**src/rtl/branch_unit.sv**
```systemverilog
// Branch execution unit: resolves direction/target for b, bc, bclr, bcctr, bctar and owns LR/CTR/TAR.
// Define BRANCH_TAR_EN to include the TAR register and bctar; otherwise bctar is illegal and o_tar reads 0.
module branch_unit #(
  parameter int XLEN = 64
) (
  input  logic            i_clk,
  input  logic            i_rst,
  input  logic            i_en,
  input  logic [31:0]     i_instr,
  input  logic            i_i_form,
  input  logic            i_b_form,
  input  logic            i_cond_LR,
  input  logic            i_cond_CTR,
  input  logic            i_cond_TAR,
  input  logic [XLEN-1:0] i_cia,
  input  logic [31:0]     i_cr,
  input  logic            i_spr_we,
  input  logic [1:0]      i_spr_sel,
  input  logic [XLEN-1:0] i_spr_wdata,
  output logic            o_ready,
  output logic            o_valid,
  output logic            o_taken,
  output logic            o_illegal,
  output logic [XLEN-1:0] o_nia,
  output logic [XLEN-1:0] o_lr,
  output logic [XLEN-1:0] o_ctr,
  output logic [XLEN-1:0] o_tar
);
  localparam logic [XLEN-1:0] ZERO_C = {XLEN{1'b0}};
  localparam logic [XLEN-1:0] ONE_C  = {{(XLEN-1){1'b0}}, 1'b1};
  localparam logic [XLEN-1:0] FOUR_C = {{(XLEN-3){1'b0}}, 3'd4};

  typedef enum logic [0:0] {ST_IDLE = 1'b0, ST_EXEC = 1'b1} state_t;

  state_t            state_r, state_next_s;
  logic              ready_s, accept_s, exec_s;
  logic [25:0]       instr_r;
  logic [4:0]        flags_r;
  logic [XLEN-1:0]   cia_r;
  logic [31:0]       cr_r;
  logic              valid_r, taken_r, illegal_r;
  logic [XLEN-1:0]   nia_r, lr_r, ctr_r, tar_val_s;
  logic [4:0]        bo_s, bi_s;
  logic              cr_bit_s, ctr_ok_s, cond_ok_s;
  logic              taken_s, illegal_s, lr_upd_s, ctr_upd_s;
  logic [XLEN-1:0]   disp_i_s, disp_b_s, cia_plus4_s, ctr_cand_s, target_s, nia_s;

  assign accept_s = i_en & ready_s;
  assign exec_s   = (state_r == ST_EXEC);

  // State register
  always_ff @(posedge i_clk) begin
    if (i_rst) state_r <= ST_IDLE;
    else       state_r <= state_next_s;
  end

  // Next-state logic: EXEC always lasts exactly one cycle
  always_comb begin
    state_next_s = state_r;
    case (state_r)
      ST_IDLE: state_next_s = accept_s ? ST_EXEC : ST_IDLE;
      ST_EXEC: state_next_s = ST_IDLE;
      default: state_next_s = ST_IDLE;
    endcase
  end

  // FSM outputs
  always_comb begin
    ready_s = 1'b0;
    case (state_r)
      ST_IDLE: ready_s = 1'b1;
      ST_EXEC: ready_s = 1'b0;
      default: ready_s = 1'b0;
    endcase
  end

  // Operand capture on accept
  always_ff @(posedge i_clk) begin
    if (i_rst) begin
      instr_r <= 26'd0;
      flags_r <= 5'd0;
      cia_r   <= ZERO_C;
      cr_r    <= 32'd0;
    end else if (accept_s) begin
      instr_r <= i_instr[25:0];
      flags_r <= {i_i_form, i_b_form, i_cond_LR, i_cond_CTR, i_cond_TAR};
      cia_r   <= i_cia;
      cr_r    <= i_cr;
    end else begin
      instr_r <= instr_r;
      flags_r <= flags_r;
      cia_r   <= cia_r;
      cr_r    <= cr_r;
    end
  end

  // BO is stored MSB-first, so Power bit BO_n lives at bo_s[4-n]
  assign bo_s        = instr_r[25:21];
  assign bi_s        = instr_r[20:16];
  assign cr_bit_s    = cr_r[5'd31 - bi_s];
  assign disp_i_s    = {{(XLEN-26){instr_r[25]}}, instr_r[25:2], 2'b00};
  assign disp_b_s    = {{(XLEN-16){instr_r[15]}}, instr_r[15:2], 2'b00};
  assign cia_plus4_s = cia_r + FOUR_C;
  assign ctr_cand_s  = bo_s[2] ? ctr_r : (ctr_r - ONE_C);
  assign ctr_ok_s    = bo_s[2] | ((ctr_cand_s != ZERO_C) ^ bo_s[1]);
  assign cond_ok_s   = bo_s[4] | (cr_bit_s == bo_s[3]);

  // Direction, target and register-update resolution
  always_comb begin
    taken_s   = 1'b0;
    target_s  = ZERO_C;
    illegal_s = !$onehot(flags_r) | (flags_r[1] & !bo_s[2]);
`ifndef BRANCH_TAR_EN
    illegal_s = illegal_s | flags_r[0];
`endif
    if (illegal_s) begin
      taken_s  = 1'b0;
      target_s = ZERO_C;
    end else if (flags_r[4]) begin
      taken_s  = 1'b1;
      target_s = instr_r[1] ? disp_i_s : (cia_r + disp_i_s);
    end else if (flags_r[3]) begin
      taken_s  = ctr_ok_s & cond_ok_s;
      target_s = instr_r[1] ? disp_b_s : (cia_r + disp_b_s);
    end else if (flags_r[2]) begin
      taken_s  = ctr_ok_s & cond_ok_s;
      target_s = {lr_r[XLEN-1:2], 2'b00};
    end else if (flags_r[1]) begin
      taken_s  = cond_ok_s;
      target_s = {ctr_r[XLEN-1:2], 2'b00};
    end else begin
      taken_s  = ctr_ok_s & cond_ok_s;
      target_s = {tar_val_s[XLEN-1:2], 2'b00};
    end
    nia_s     = taken_s ? target_s : cia_plus4_s;
    lr_upd_s  = !illegal_s & instr_r[0];
    ctr_upd_s = !illegal_s & !flags_r[4] & !bo_s[2];
  end

  // Result registers; o_valid pulses for the single cycle after EXEC
  always_ff @(posedge i_clk) begin
    if (i_rst) begin
      valid_r   <= 1'b0;
      taken_r   <= 1'b0;
      illegal_r <= 1'b0;
      nia_r     <= ZERO_C;
    end else if (exec_s) begin
      valid_r   <= 1'b1;
      taken_r   <= taken_s;
      illegal_r <= illegal_s;
      nia_r     <= nia_s;
    end else begin
      valid_r   <= 1'b0;
      taken_r   <= taken_r;
      illegal_r <= illegal_r;
      nia_r     <= nia_r;
    end
  end

  // LR and CTR: a branch update beats a same-cycle SPR write
  always_ff @(posedge i_clk) begin
    if (i_rst) begin
      lr_r  <= ZERO_C;
      ctr_r <= ZERO_C;
    end else begin
      if (exec_s && lr_upd_s)                      lr_r <= cia_plus4_s;
      else if (i_spr_we && (i_spr_sel == 2'd0))    lr_r <= i_spr_wdata;
      else                                          lr_r <= lr_r;
      if (exec_s && ctr_upd_s)                     ctr_r <= ctr_cand_s;
      else if (i_spr_we && (i_spr_sel == 2'd1))    ctr_r <= i_spr_wdata;
      else                                          ctr_r <= ctr_r;
    end
  end

`ifdef BRANCH_TAR_EN
  logic [XLEN-1:0] tar_r;
  // TAR is only ever written through the SPR port
  always_ff @(posedge i_clk) begin
    if (i_rst)                                   tar_r <= ZERO_C;
    else if (i_spr_we && (i_spr_sel == 2'd2))    tar_r <= i_spr_wdata;
    else                                          tar_r <= tar_r;
  end
  assign tar_val_s = tar_r;
`else
  assign tar_val_s = ZERO_C;
`endif

  assign o_ready   = ready_s;
  assign o_valid   = valid_r;
  assign o_taken   = taken_r;
  assign o_illegal = illegal_r;
  assign o_nia     = nia_r;
  assign o_lr      = lr_r;
  assign o_ctr     = ctr_r;
  assign o_tar     = tar_val_s;
endmodule

```
**config.mk**
```make
export PLATFORM = ihp-sg13g2
export DESIGN_NAME = branch_unit
export DESIGN_NICKNAME = d
export VERILOG_FILES = /design/src/rtl/branch_unit.sv
export SDC_FILE = /design/constraint.sdc
export NUM_CORES = 1
export LEC_CHECK = 0
export BUFFER_PORTS_ARGS = -buffer_cell sg13g2_buf_2
export CAP_MARGIN = 20
export CELL_PAD_IN_SITES_DETAIL_PLACEMENT = 1
export CELL_PAD_IN_SITES_GLOBAL_PLACEMENT = 2
export CORE_MARGIN = 20
export CORE_UTILIZATION = 39
export CTS_CLUSTER_SIZE = 6
export DETAILED_ROUTE_END_ITERATION = 8
export PLACE_DENSITY_LB_ADDON = 0.1
export SLEW_MARGIN = 20
export SYNTH_ARGS = -nofsm -noshare
export SYNTH_HDL_FRONTEND = slang
export SYNTH_SLANG_ARGS = --single-unit
```
**constraint.sdc**
```tcl
create_clock -name i_clk -period 5.1 [get_ports i_clk]
set_input_delay 0.255 -clock i_clk [delete_from_list [all_inputs] [get_ports i_clk]]
set_output_delay 0.255 -clock i_clk [all_outputs]
set_load 0.02 [all_outputs]
```
==> Flow_metrics.wiki, run 1 <==
{| class="wikitable"
! Metric !! Value
|-
| Width of the chip || a little under 400 um
|-
| Most frequent cells in the layout || 503 x sg13g2_nand2_1, 394 x sg13g2_buf_2, 391 x sg13g2_buf_1, 368 x sg13g2_nor2_1, 351 x sg13g2_a21oi_1
|-
| Hold-fix buffers at CTS || 0
|-
| Maximum clock rate || 254 MHz
|-
| Worst path buffer plus inverter count || 2
|-
| Post-synthesis sequential area ratio || 32.4%
|-
| Combinational fraction of design power || 16.2%
|-
| Synth area leader || sg13g2_dfrbpq_1
|-
| Max transition margin || 59.3%
|-
| Top cells by area, synth || sg13g2_dfrbpq_1 32%, sg13g2_nand2_1 7.5%, sg13g2_buf_1 6.9%
|-
| Worst Reg-to-Reg Cells || 14
|-
| Kind of cell adding the most delay to the critical path || simple AND/OR/NAND/NOR gates
|-
| Fin util || between 40% and 50%
|-
| Worst setup path endpoint || o_nia[2]
|-
| LEAKAGE || 3980 nW
|-
| Metal2 routing resource usage after global routing || 29.6%
|-
| Gr busiest metal || Metal2
|-
| Clock Tree Buf Depth || 3
|-
| Number of max-fanout violations in the final report || 0
|-
| Area share of the largest cell type after synthesis || 32.4%
|-
| Num CTS Buffers || 63
|-
| Peak fanout along the critical path || 8
|-
| Count of buffers from port buffering || a little under 400
|-
| Beginning of the critical path || o_ctr[1]
|-
| Setup slack of the most critical reg-to-reg path || roughly 1.2 ns
|-
| Worst vdd ir || 0.00335 V
|-
| Total Routed Length || 174000 um
|-
| Number of cells upsized or downsized after cts || 0
|-
| Cell area reported after detailed placement || 0.0536 sq mm
|-
| Switching power || 0.00185 W
|-
| Cell area after synthesis || ~0.05 sq mm
|-
| Detailed-placement wirelength estimate || approximately 150000 um
|-
| Iteration-0 DRC Markers || 1580
|-
| Worst-case setup slack after placement || about 1.2 ns
|-
| Routability congestion estimate || 0.552
|-
| I/O Pins || 463
|-
| Wire length of the first global-routing pass || 245000 um
|-
| Status || finished, final reports clean
|-
| Number of tap instances || 0
|-
| Global-route track usage on Metal3 || between 20% and 30%
|-
| Clock Sink Count || 323
|-
| Fraction of final layout cells sized beyond drive strength 1 || about 11%
|-
| Design Area, Final || 0.0565 sq mm
|-
| Deepest level of the CTS H-tree || 3
|-
| Critical path's slowest cell || sg13g2_nand4_1
|-
| Total power density per cell area || 136 mW/mm^2
|-
| Critical Setup Path Class || flop to flop
|-
| Count of cell types in the netlist || 40
|-
| Vias || ~29000
|-
| Seq pwr share || 47.9%
|-
| Most common cell type on the critical path || sg13g2_nand4_1
|-
| Worst min-delay path class || primary input to flop
|-
| Unrepaired setup endpoints after global routing || false
|-
| Die Y || 394 um
|-
| Max incr delay on CP || 0.46 ns
|-
| Worst Max-Slew Pin Slew || 1.02 ns
|-
| DRC violation count after routing || 0
|-
| Effective utilization at floorplan || about two fifths
|-
| Worst-skew pair later-pin latency || slightly above 0.3 ns
|-
| Total number of cells along the worst setup path || 14
|-
| Chain of cells forming the critical path || nor4_2, nand4_1, nor3_2, nand4_1, o21ai_1, nand4_1, nor4_1, mux2_1, nand2_2, buf_1, buf_1, mux2_1, nor3_2, a21o_1
|-
| Worst r2r src || o_ctr[1]
|-
| Share of power burned in the clock network || between 30% and 40%
|-
| Crit path setup slack, layout || 1.16 ns
|-
| Signed area change from the synthesized netlist to the final layout || 15.5%
|-
| Mean area per synthesized cell || 12.9 sq um
|-
| Vias in the first global route || 30100
|-
| Leftover overflow at the end of global routing || 0
|-
| N_diodes || 0
|-
| Final worst clock skew || 0.0170 ns
|-
| Cell count after synthesis || approximately 3800
|-
| Final number of hold-violating endpoints || 0
|-
| Aggregate global-route resource usage || between 10 and 15%
|-
| Area of the die || 0.155 sq mm
|-
| Synthesis-stage register bit count || 323
|-
| Reported max-cap violation count || 0
|-
| Antenna violations before repair || 0
|-
| Category of the worst setup path capture point || flop
|-
| Most common cell after layout, fill and taps aside || sg13g2_nand2_1
|-
| Tcrit/Tclk final || 77.2%
|-
| Cell row count || 92
|-
| Sw Share || 24.1%
|-
| Metal4 Track Usage GR || 0.0675%
|-
| Max-slew violation total from the final report || 0
|-
| Critical R2R Capture || o_nia[2]
|-
| Synthesis Warnings || 1
|-
| TritonCTS clock tree || built
|-
| Arrival time at the worst endpoint || between 4 and 5 ns
|-
| 1st-pass router iterations || 5
|-
| Master cell of the clock root buffer || sg13g2_buf_16
|-
| Maximum number of pins on one net before global-route repair || 9
|-
| Setup_tns || 0 ns
|-
| Kind of launch point of the worst setup path || flop
|-
| Layout Nets || 4677
|-
| Final ANT Viol Nets || 0
|-
| Clock transition at path regs || around 0.020 ns
|-
| Area of the core || 0.123 sq mm
|-
| Number of setup violations in the final report || 0
|-
| Via density || 6.44
|-
| Buffers inserted during post-CTS setup optimization || 0
|-
| Critical path required time || 5.28 ns
|-
| Final critical delay including setup and external delays || 3.94 ns
|-
| Ys flop type || sg13g2_dfrbpq_1
|-
| Internal cell power || 0.00583 W
|-
| Average routed wire per standard cell || just under 40 um
|}
[sequential cells by signal (all words and copies together), names as in the netlist]
signal and flops:
o_ctr 64, flags_r 5, o_lr 64, exec_s 1, o_valid 1, instr_r 26
cia_r 64, o_illegal 1, o_taken 1, o_nia 64, cr_r 32
[kinds of logic after synthesis]
kind of cell           share of synthesized area [%]
multiplexers                                    3.65
AO/OA/AOI/OAI                                   20.2
flip-flops                                      32.4
other                                         0.0297
AND/OR/NAND/NOR                                 27.8
buffers and inverters                           10.3
XOR/XNOR                                        5.61
[cell type report]
type                            count  area (sq um)
Clock buffer                       65          2950
Clock inverter                      1          5.44
Fill cell                        9103         66500
Inverter                           90           495
Multi-Input combinational cell   2824         28000
Sequential cell                   323         15800
Tie cell                          387          2810
Timing Repair Buffer              785          6410
[Yosys cell counts, drive strengths merged (48+ instances only)]
cell	instances
a221oi	138
nor3	143
a21oi	352
nor4	70
a22oi	131
buf	564
nand2b	50
nor2	373
nand2	507
mux2	67
nor2b	99
dfrbpq	323
nand3	113
xor2	48
inv	90
nand4	58
a21o	52
and2	70
xnor2	141
o21ai	286
[worst min path at each step]
stage	start	slack [ns]	endpoint	cells past startpoint
after floorplan	cr_r[12]	0.28	cr_r[12]	2
after global placement	o_nia[29]	0.28	o_nia[29]	2
after detailed placement	o_nia[7]	0.28	o_nia[7]	2
after CTS	i_cia[56]	0.05	cia_r[56]	3
after global routing	i_cia[20]	0.06	cia_r[20]	3
final	i_cia[61]	0.12	cia_r[61]	3
[worst min-delay path, stage by stage]
cell and delay (ns):
sg13g2_buf_2 0.06, sg13g2_nand2_1 0.03, sg13g2_a21oi_1 0.05
[through the flow]
stage	cells	hold slack, ns	power (W)
CTS	4475	0.0472	0.00767
detailed placement	4409	0.285	0.00491
finish	4475	0.121	0.00769
floorplan	4188	0.277	0.00449
global route	4475	0.0581	0.00792
global placement	4409	0.277	0.00490
[power groups by stage]
| stage | registers (W) | clock network, W | logic [W] |
|---|---|---|---|
| finish | 0.00368 | 0.00276 | 0.00124 |
| global route | 0.00369 | 0.00288 | 0.00135 |
| CTS | 0.00368 | 0.00277 | 0.00122 |
| detailed placement | 0.00370 | 0 | 0.00121 |
| global placement | 0.00370 | 0 | 0.00120 |
| floorplan | 0.00366 | 0 | 0.000827 |
[routing by layer]
| layer | vias up | wire length (um) |
|---|---|---|
| Metal1 | 14300 | - |
| Metal2 | 13900 | 77500 |
| Metal3 | 595 | 91500 |
| Metal4 | 21 | 4560 |
| Metal5 | - | 204 |
No activity file was read; power rests on OpenSTA's default activity.
==> run 2, diff against run 1 <==
Settings changed: ABC_AREA set to 1, CORE_UTILIZATION 39 to 35.
Clock period 5.1 ns to 3.7 ns, I/O delays scaled along.
==> Flow_metrics.wiki, run 2 <==
{| class="wikitable"
! Metric !! Value
|-
| Critical path required time || 3.87 ns
|-
| Detailed-placement wirelength estimate || 146000 um
|-
| Setup slack of the most critical reg-to-reg path || -0.63 ns
|-
| Width of the chip || ~400 um
|-
| Aggregate global-route resource usage || 14.1%
|-
| Worst-case setup slack after placement || -0.813 ns
|-
| Post-synthesis xor/xnor area fraction || 6.39%
|-
| Final number of hold-violating endpoints || 0
|-
| Most frequent cells in the layout || 793 x sg13g2_buf_1, 515 x sg13g2_a21oi_1, 472 x sg13g2_o21ai_1, 457 x sg13g2_nand2_1, 454 x sg13g2_inv_1
|-
| Top-count cell post-synth || sg13g2_a21oi_1
|-
| Critical Setup Path Class || flop to flop
|-
| Status || finished, violations left
|-
| Worst min-delay path class || primary input to flop
|-
| Area fraction in and, or, nand and nor cells after synthesis || 21.3%
|-
| Final worst clock skew || 0.0146 ns
|-
| Synthesis-stage register bit count || 323
|-
| Area share of the largest cell type after synthesis || approximately 34%
|-
| Count of buffers from port buffering || 392
|-
| Max-slew violation total from the final report || 0
|-
| TritonCTS clock tree || built
|-
| Total Metal3 wirelength after detailed routing || 75700 um
|-
| Fraction of final layout cells sized beyond drive strength 1 || approximately 15%
|-
| Most common cell after layout, fill and taps aside || sg13g2_buf_1
|-
| Most frequent cells after synthesis || 572 x sg13g2_a21oi_1, 494 x sg13g2_nand2_1, 472 x sg13g2_o21ai_1, 471 x sg13g2_inv_1, 347 x sg13g2_buf_1
|-
| Gr busiest metal || Metal2
|-
| Post-synthesis sequential area ratio || between 30% and 40%
|-
| Total power density per cell area || between 150 and 200 mW/mm^2
|-
| Top cells by area, synth || sg13g2_dfrbpq_1 34%, sg13g2_a21oi_1 11%, sg13g2_o21ai_1 9.2%
|-
| Critical path's slowest cell || sg13g2_nand4_1
|-
| Worst-skew pair later-pin latency || about 0.30 ns
|-
| Count of cell types in the netlist || 34
|-
| Wire length of the first global-routing pass || 260000 um
|-
| Total Metal4 wirelength after detailed routing || 11200 um
|-
| Reported max-cap violation count || 0
|-
| Layout Nets || ~5400
|-
| Critical R2R Capture || o_lr[60]
|-
| Routability congestion estimate || 0.572
|-
| Number of max-fanout violations in the final report || 0
|-
| Crit path setup slack, layout || -0.631 ns
|-
| Cell area after synthesis || between 0.04 and 0.05 sq mm
|-
| Worst Reg-to-Reg Cells || 35
|-
| Maximum number of pins on one net before global-route repair || 9
|-
| Clock Sink Count || 323
|-
| Number of tap instances || 0
|-
| Share of the synthesized area in compound gates (AO/OA/AOI/OAI) || 24.8%
|-
| Area of the core || about 0.13 sq mm
|-
| Die Y || 404 um
|-
| Violations in the final reports || setup timing
|-
| Synth area leader || sg13g2_dfrbpq_1
|-
| Maximum clock rate || 231 MHz
|-
| Unrepaired setup endpoints after global routing || true
|-
| Vias in the first global route || between 30000 and 40000
|-
| Design Area, Final || approximately 0.061 sq mm
|-
| Area of the die || 0.163 sq mm
|-
| Total Routed Length || 180000 um
|-
| I/O Pins || 463
|-
| Number of setup violations in the final report || 88
|-
| Hold path startpoint || i_cia[29]
|-
| Vias || ~31000
|-
| Global-route track usage on Metal3 || between 20% and 30%
|-
| Tcrit/Tclk final || 117%
|-
| Via density || 5.94
|-
| Worst r2r src || cia_r[2]
|-
| LEAKAGE || between 4000 and 5000 nW
|-
| 1st-pass router iterations || 5
|-
| Category of the worst setup path capture point || flop
|-
| Metal2 routing resource usage after global routing || 35.8%
|-
| Wl on Metal2 || 93100 um
|-
| Max transition margin || between 70% and 80%
|-
| Largest family of logic cells by synthesized area || compound AO/OA/AOI/OAI gates
|-
| Worst Max-Slew Pin Slew || 0.509 ns
|-
| Worst vdd ir || 0.0108 V
|-
| Final ANT Viol Nets || 0
|-
| Arrival time at the worst endpoint || 4.50 ns
|-
| Proportion of synthesized area in mux cells || 0%
|-
| Effective utilization at floorplan || 35.5%
|-
| Cell area reported after detailed placement || 0.0540 sq mm
|-
| Synthesis Warnings || 1
|-
| Kind of launch point of the worst setup path || flop
|-
| Final critical delay including setup and external delays || 4.33 ns
|-
| Signed area change from the synthesized netlist to the final layout || 32.2%
|-
| Num CTS Buffers || 63
|-
| Min-Delay Endpoint || cia_r[29]
|-
| Metal4 Track Usage GR || 1.22%
|-
| Ys flop type || sg13g2_dfrbpq_1
|-
| Antenna violations before repair || 0
|-
| Clock transition at path regs || 0.03 ns
|-
| Average routed wire per standard cell || 34.5 um
|-
| Mean area per synthesized cell || between 10 and 15 sq um
|-
| Leftover overflow at the end of global routing || 0
|-
| DRC violation count after routing || 0
|-
| Cell row count || 95
|-
| Instance count along the most critical hold path || 3
|-
| Clock Tree Buf Depth || 3
|-
| N_diodes || 0
|-
| Hold-fix buffers at CTS || 0
|-
| Max incr delay on CP || 0.22 ns
|-
| Master cell of the clock root buffer || sg13g2_buf_16
|-
| Cell count after synthesis || 3849
|-
| Iteration-0 DRC Markers || 2007
|-
| Deepest level of the CTS H-tree || 3
|-
| Peak fanout along the critical path || 3
|-
| Most common cell type on the critical path || sg13g2_nor2_2
|}
-- run 2: cell count changes in the layout (fill, tap and decap cells not counted), moves of 94 or more --
cell | previous run | this run
sg13g2_a21oi_1 | 351 | 515
sg13g2_buf_1 | 391 | 793
sg13g2_a221oi_1 | 138 | 35
sg13g2_nor3_1 | 136 | 42
sg13g2_inv_1 | 90 | 454
sg13g2_o21ai_1 | 286 | 472
-- run 2: routing by layer --
layer / vias to the layer above / part of all wire [%]
Metal2: 14700 / 52
Metal3: 1065 / 42
Metal4: 23 / 6.2
Metal5: - / 0.10
Metal1: 15200 / -
-- run 2: cell type report --
class,instances,area (sq um)
clock buffers,65,2950
inverters,490,2790
repair buffers,1306,11700
flip-flops and latches,323,15800
multi-input cells,2646,25200
clock inverters,1,5.44
fillers,9920,69200
tie cells,387,2810
-- run 2: through the flow --
step	hold slack (ns)	instances	power (W)	setup TNS (ns)	utilization, %
floorplan	0.266	4234	0.00653	-0.526	-
global placement	0.278	4836	0.00747	-38.90	41.4
detailed placement	0.281	4836	0.00749	-50.67	41.4
CTS	0.0271	5329	0.0115	-8.55	46.8
global route	0.0311	5218	0.0121	-58.16	46.9
finish	0.0898	5218	0.0117	-31.88	46.9
-- run 2: power by group --
group          switching (W)  internal [W]
logic                0.00171       0.00100
registers           0.000173       0.00501
clock network        0.00129       0.00255
total                0.00317       0.00857
-- run 2: how the worst max path moves through the flow --
stage	to	slack, ns	start
floorplan	o_nia[60]	-0.14	cia_r[3]
global placement	o_nia[36]	-0.63	o_ctr[5]
detailed placement	o_nia[41]	-0.81	o_ctr[5]
CTS	o_nia[45]	-0.17	o_ctr[5]
global route	o_lr[60]	-0.87	cia_r[2]
finish	o_lr[60]	-0.63	cia_r[2]
-- run 2: worst max-delay path: cells and delay by family, from the launching register on --
family          cells  cell delay [ns]
buf+inv             5             0.54
flops               1             0.18
compound gates      2             0.12
simple gates       27             3.22
xor+xnor            1             0.13
-- run 2: cells by family (layout without fill, tap and decap cells) --
family | count (synthesis) | count (layout)
flops | 323 | 323
xor+xnor | 204 | 204
compound gates | 1214 | 1214
buf+inv | 878 | 1862
simple gates | 1228 | 1228
other cells | 2 | 387
-- run 2: repair_timing --
| item | in CTS | in global routing |
|---|---|---|
| endpoints found under the setup margin | 77 | 106 |
| setup buffers | 430 | 101 |
| pin swaps | 53 | 98 |
| gates resized for setup | 160 | 145 |
| endpoints found under the hold margin | 0 | 0 |
==> run 3, diff against run 2 <==
Settings changed: CTS_CLUSTER_DIAMETER set to 50, SKIP_LAST_GASP set to 1.
==> Flow_metrics.wiki, run 3 (synthesized netlist as in run 2, its figures left out) <==
{| class="wikitable"
! Metric !! Value
|-
| Width of the chip || a little over 400 um
|-
| Most frequent cells in the layout || 707 x sg13g2_buf_1, 520 x sg13g2_a21oi_1, 472 x sg13g2_o21ai_1, 470 x sg13g2_inv_1, 469 x sg13g2_nand2_1
|-
| Total Routed Length || 179000 um
|-
| Area of the core || 0.130 sq mm
|-
| Layout Nets || 5391
|-
| Aggregate global-route resource usage || 14.0%
|-
| Vias || 30800
|-
| Critical path required time || around 3.9 ns
|-
| Num CTS Buffers || roughly 90
|-
| Worst r2r src || o_ctr[1]
|-
| Category of the worst setup path capture point || flop
|-
| Maximum number of pins on one net before global-route repair || 17
|-
| Worst Max-Slew Pin Slew || 0.522 ns
|-
| Cell row count || 95
|-
| Clock Sink Count || 323
|-
| Master cell of the clock root buffer || sg13g2_buf_16
|-
| 1st-pass router iterations || 5
|-
| Peak fanout along the critical path || 3
|-
| Clock Tree Buf Depth || 3
|-
| Wl on Metal2 || 93000 um
|-
| Count of buffers from port buffering || 392
|-
| Total power density per cell area || 216 mW/mm^2
|-
| Final ANT Viol Nets || 0
|-
| N_diodes || 0
|-
| Clock transition at path regs || 0.02 ns
|-
| I/O Pins || about 460
|-
| Area of the die || 0.163 sq mm
|-
| Most common cell after layout, fill and taps aside || sg13g2_buf_1
|-
| Via density || 5.87
|-
| Area taken by flip-flops and latches || 0.0158 sq mm
|-
| Hold path startpoint || i_cia[29]
|-
| Critical path's slowest cell || sg13g2_dfrbpq_1
|-
| Worst-skew pair later-pin latency || 0.35 ns
|-
| Final worst clock skew || 0.0325 ns
|-
| Arrival time at the worst endpoint || 4.62 ns
|-
| Worst-case setup slack after placement || -0.813 ns
|-
| Wire length of the first global-routing pass || 257000 um
|-
| Antenna violations before repair || 0
|-
| Leftover overflow at the end of global routing || 0
|-
| Vias in the first global route || approximately 32000
|-
| Critical Setup Path Class || flop to flop
|-
| Die Y || 404 um
|-
| Iteration-0 DRC Markers || approximately 2100
|-
| Min-Delay Endpoint || cia_r[29]
|-
| Final critical delay including setup and external delays || 4.40 ns
|-
| Kind of launch point of the worst setup path || flop
|-
| Max-slew violation total from the final report || 0
|-
| Worst Reg-to-Reg Cells || 52
|-
| Deepest level of the CTS H-tree || 4
|-
| Total Metal4 wirelength after detailed routing || 10800 um
|-
| Unrepaired setup endpoints after global routing || true
|-
| Maximum clock rate || between 200 and 250 MHz
|-
| Area occupied by multi-input gates || roughly 0.025 sq mm
|-
| Design Area, Final || 0.0629 sq mm
|-
| Critical R2R Capture || o_ctr[24]
|-
| Violations in the final reports || fanout limit, setup timing
|-
| Signed area change from the synthesized netlist to the final layout || 35.8%
|-
| Tcrit/Tclk final || 119%
|-
| Cell area reported after detailed placement || roughly 0.054 sq mm
|-
| Total Metal3 wirelength after detailed routing || about 75000 um
|-
| Number of tap instances || 0
|-
| Post-Route Hold Slack || between 0.06 and 0.07 ns
|-
| Average routed wire per standard cell || 34.1 um
|-
| Fraction of final layout cells sized beyond drive strength 1 || 15.8%
|-
| Final number of hold-violating endpoints || 0
|-
| Worst vdd ir || about 0.013 V
|-
| TritonCTS clock tree || built
|-
| Max incr delay on CP || 0.17 ns
|-
| DRC violation count after routing || 0
|-
| Status || finished, violations left
|-
| Effective utilization at floorplan || 35.5%
|-
| Setup slack of the most critical reg-to-reg path || -0.70 ns
|-
| LEAKAGE || 4070 nW
|-
| Number of setup violations in the final report || 85
|-
| Fill cell count || between 9000 and 10000
|-
| Detailed-placement wirelength estimate || 146000 um
|-
| Number of max-fanout violations in the final report || 1
|-
| Max transition margin || 79.2%
|-
| Reported max-cap violation count || 0
|-
| Crit path setup slack, layout || -0.701 ns
|-
| Instance count along the most critical hold path || 3
|-
| Worst min-delay path class || primary input to flop
|-
| Routability congestion estimate || 0.572
|-
| Most common cell type on the critical path || sg13g2_buf_1
|}
-- run 3: changes by cell type in the layout (fill, tap and decap cells not counted), moves of 7 or more --
cell	change
sg13g2_inv_2	+13
sg13g2_inv_1	+16
sg13g2_buf_1	-86
sg13g2_nand2_1	+12
sg13g2_inv_4	+7
sg13g2_nand2_2	-12
sg13g2_buf_16	+31
sg13g2_dlygate4sd3_1	+40
-- run 3: area by class of cell --
| type | count | share of cell area [%] |
|---|---|---|
| Timing Repair Buffer | 1249 | 18.2 |
| Inverter | 490 | 4.42 |
| Clock inverter | 37 | 0.433 |
| Clock buffer | 108 | 7.40 |
| Multi-Input combinational cell | 2646 | 39.9 |
| Tie cell | 387 | 4.46 |
| Sequential cell | 323 | 25.2 |
-- run 3: layer usage --
layer	track usage [%]	up-vias	share of wire, %
Metal3	20.9	999	42
Metal1	-	15200	-
Metal2	35.1	14500	52
Metal4	1.52	14	6.0
Metal5	0.0165	-	0.069
-- run 3: timing repair --
action,CTS,global route
hold buffers,32,8
setup buffers,294,73
resized for setup,117,150
cloned,0,0
endpoints found under the setup margin,77,101
pin swaps,48,93
hold endpoints to repair,32,10
-- run 3: worst max-delay path by stage --
stage,start,end,slack [ns]
final,o_ctr[1],o_ctr[24],-0.70
after global routing,cia_r[4],o_lr[60],-0.97
after CTS,o_ctr[8],o_nia[40],-0.25
after detailed placement,o_ctr[5],o_nia[41],-0.81
after global placement,o_ctr[5],o_nia[36],-0.63
after floorplan,cia_r[3],o_nia[60],-0.14
-- run 3: through the flow --
stage	power, W	setup TNS [ns]	std cells	utilization [%]
after floorplan	0.00653	-0.526	4234	-
after global placement	0.00747	-38.90	4836	41.4
after detailed placement	0.00749	-50.67	4836	41.4
after CTS	0.0134	-12.84	5304	47.8
after global routing	0.0140	-49.90	5240	48.2
final	0.0136	-22.32	5240	48.2
-- run 3: critical path, delay by kind of cell, from the launching register on --
family | cells | cell delay (ns)
buffers and inverters | 40 | 2.98
and+or+nand+nor | 9 | 0.83
DFF | 1 | 0.17
AOI/OAI and AO/OA | 3 | 0.33
-- run 3: power breakdown --
group / total [W] / switching, W / internal [W]
sequential: 0.00519 / 0.000173 / 0.00502
combinational: 0.00268 / 0.00169 / 0.000987
clock: 0.00569 / 0.00163 / 0.00406
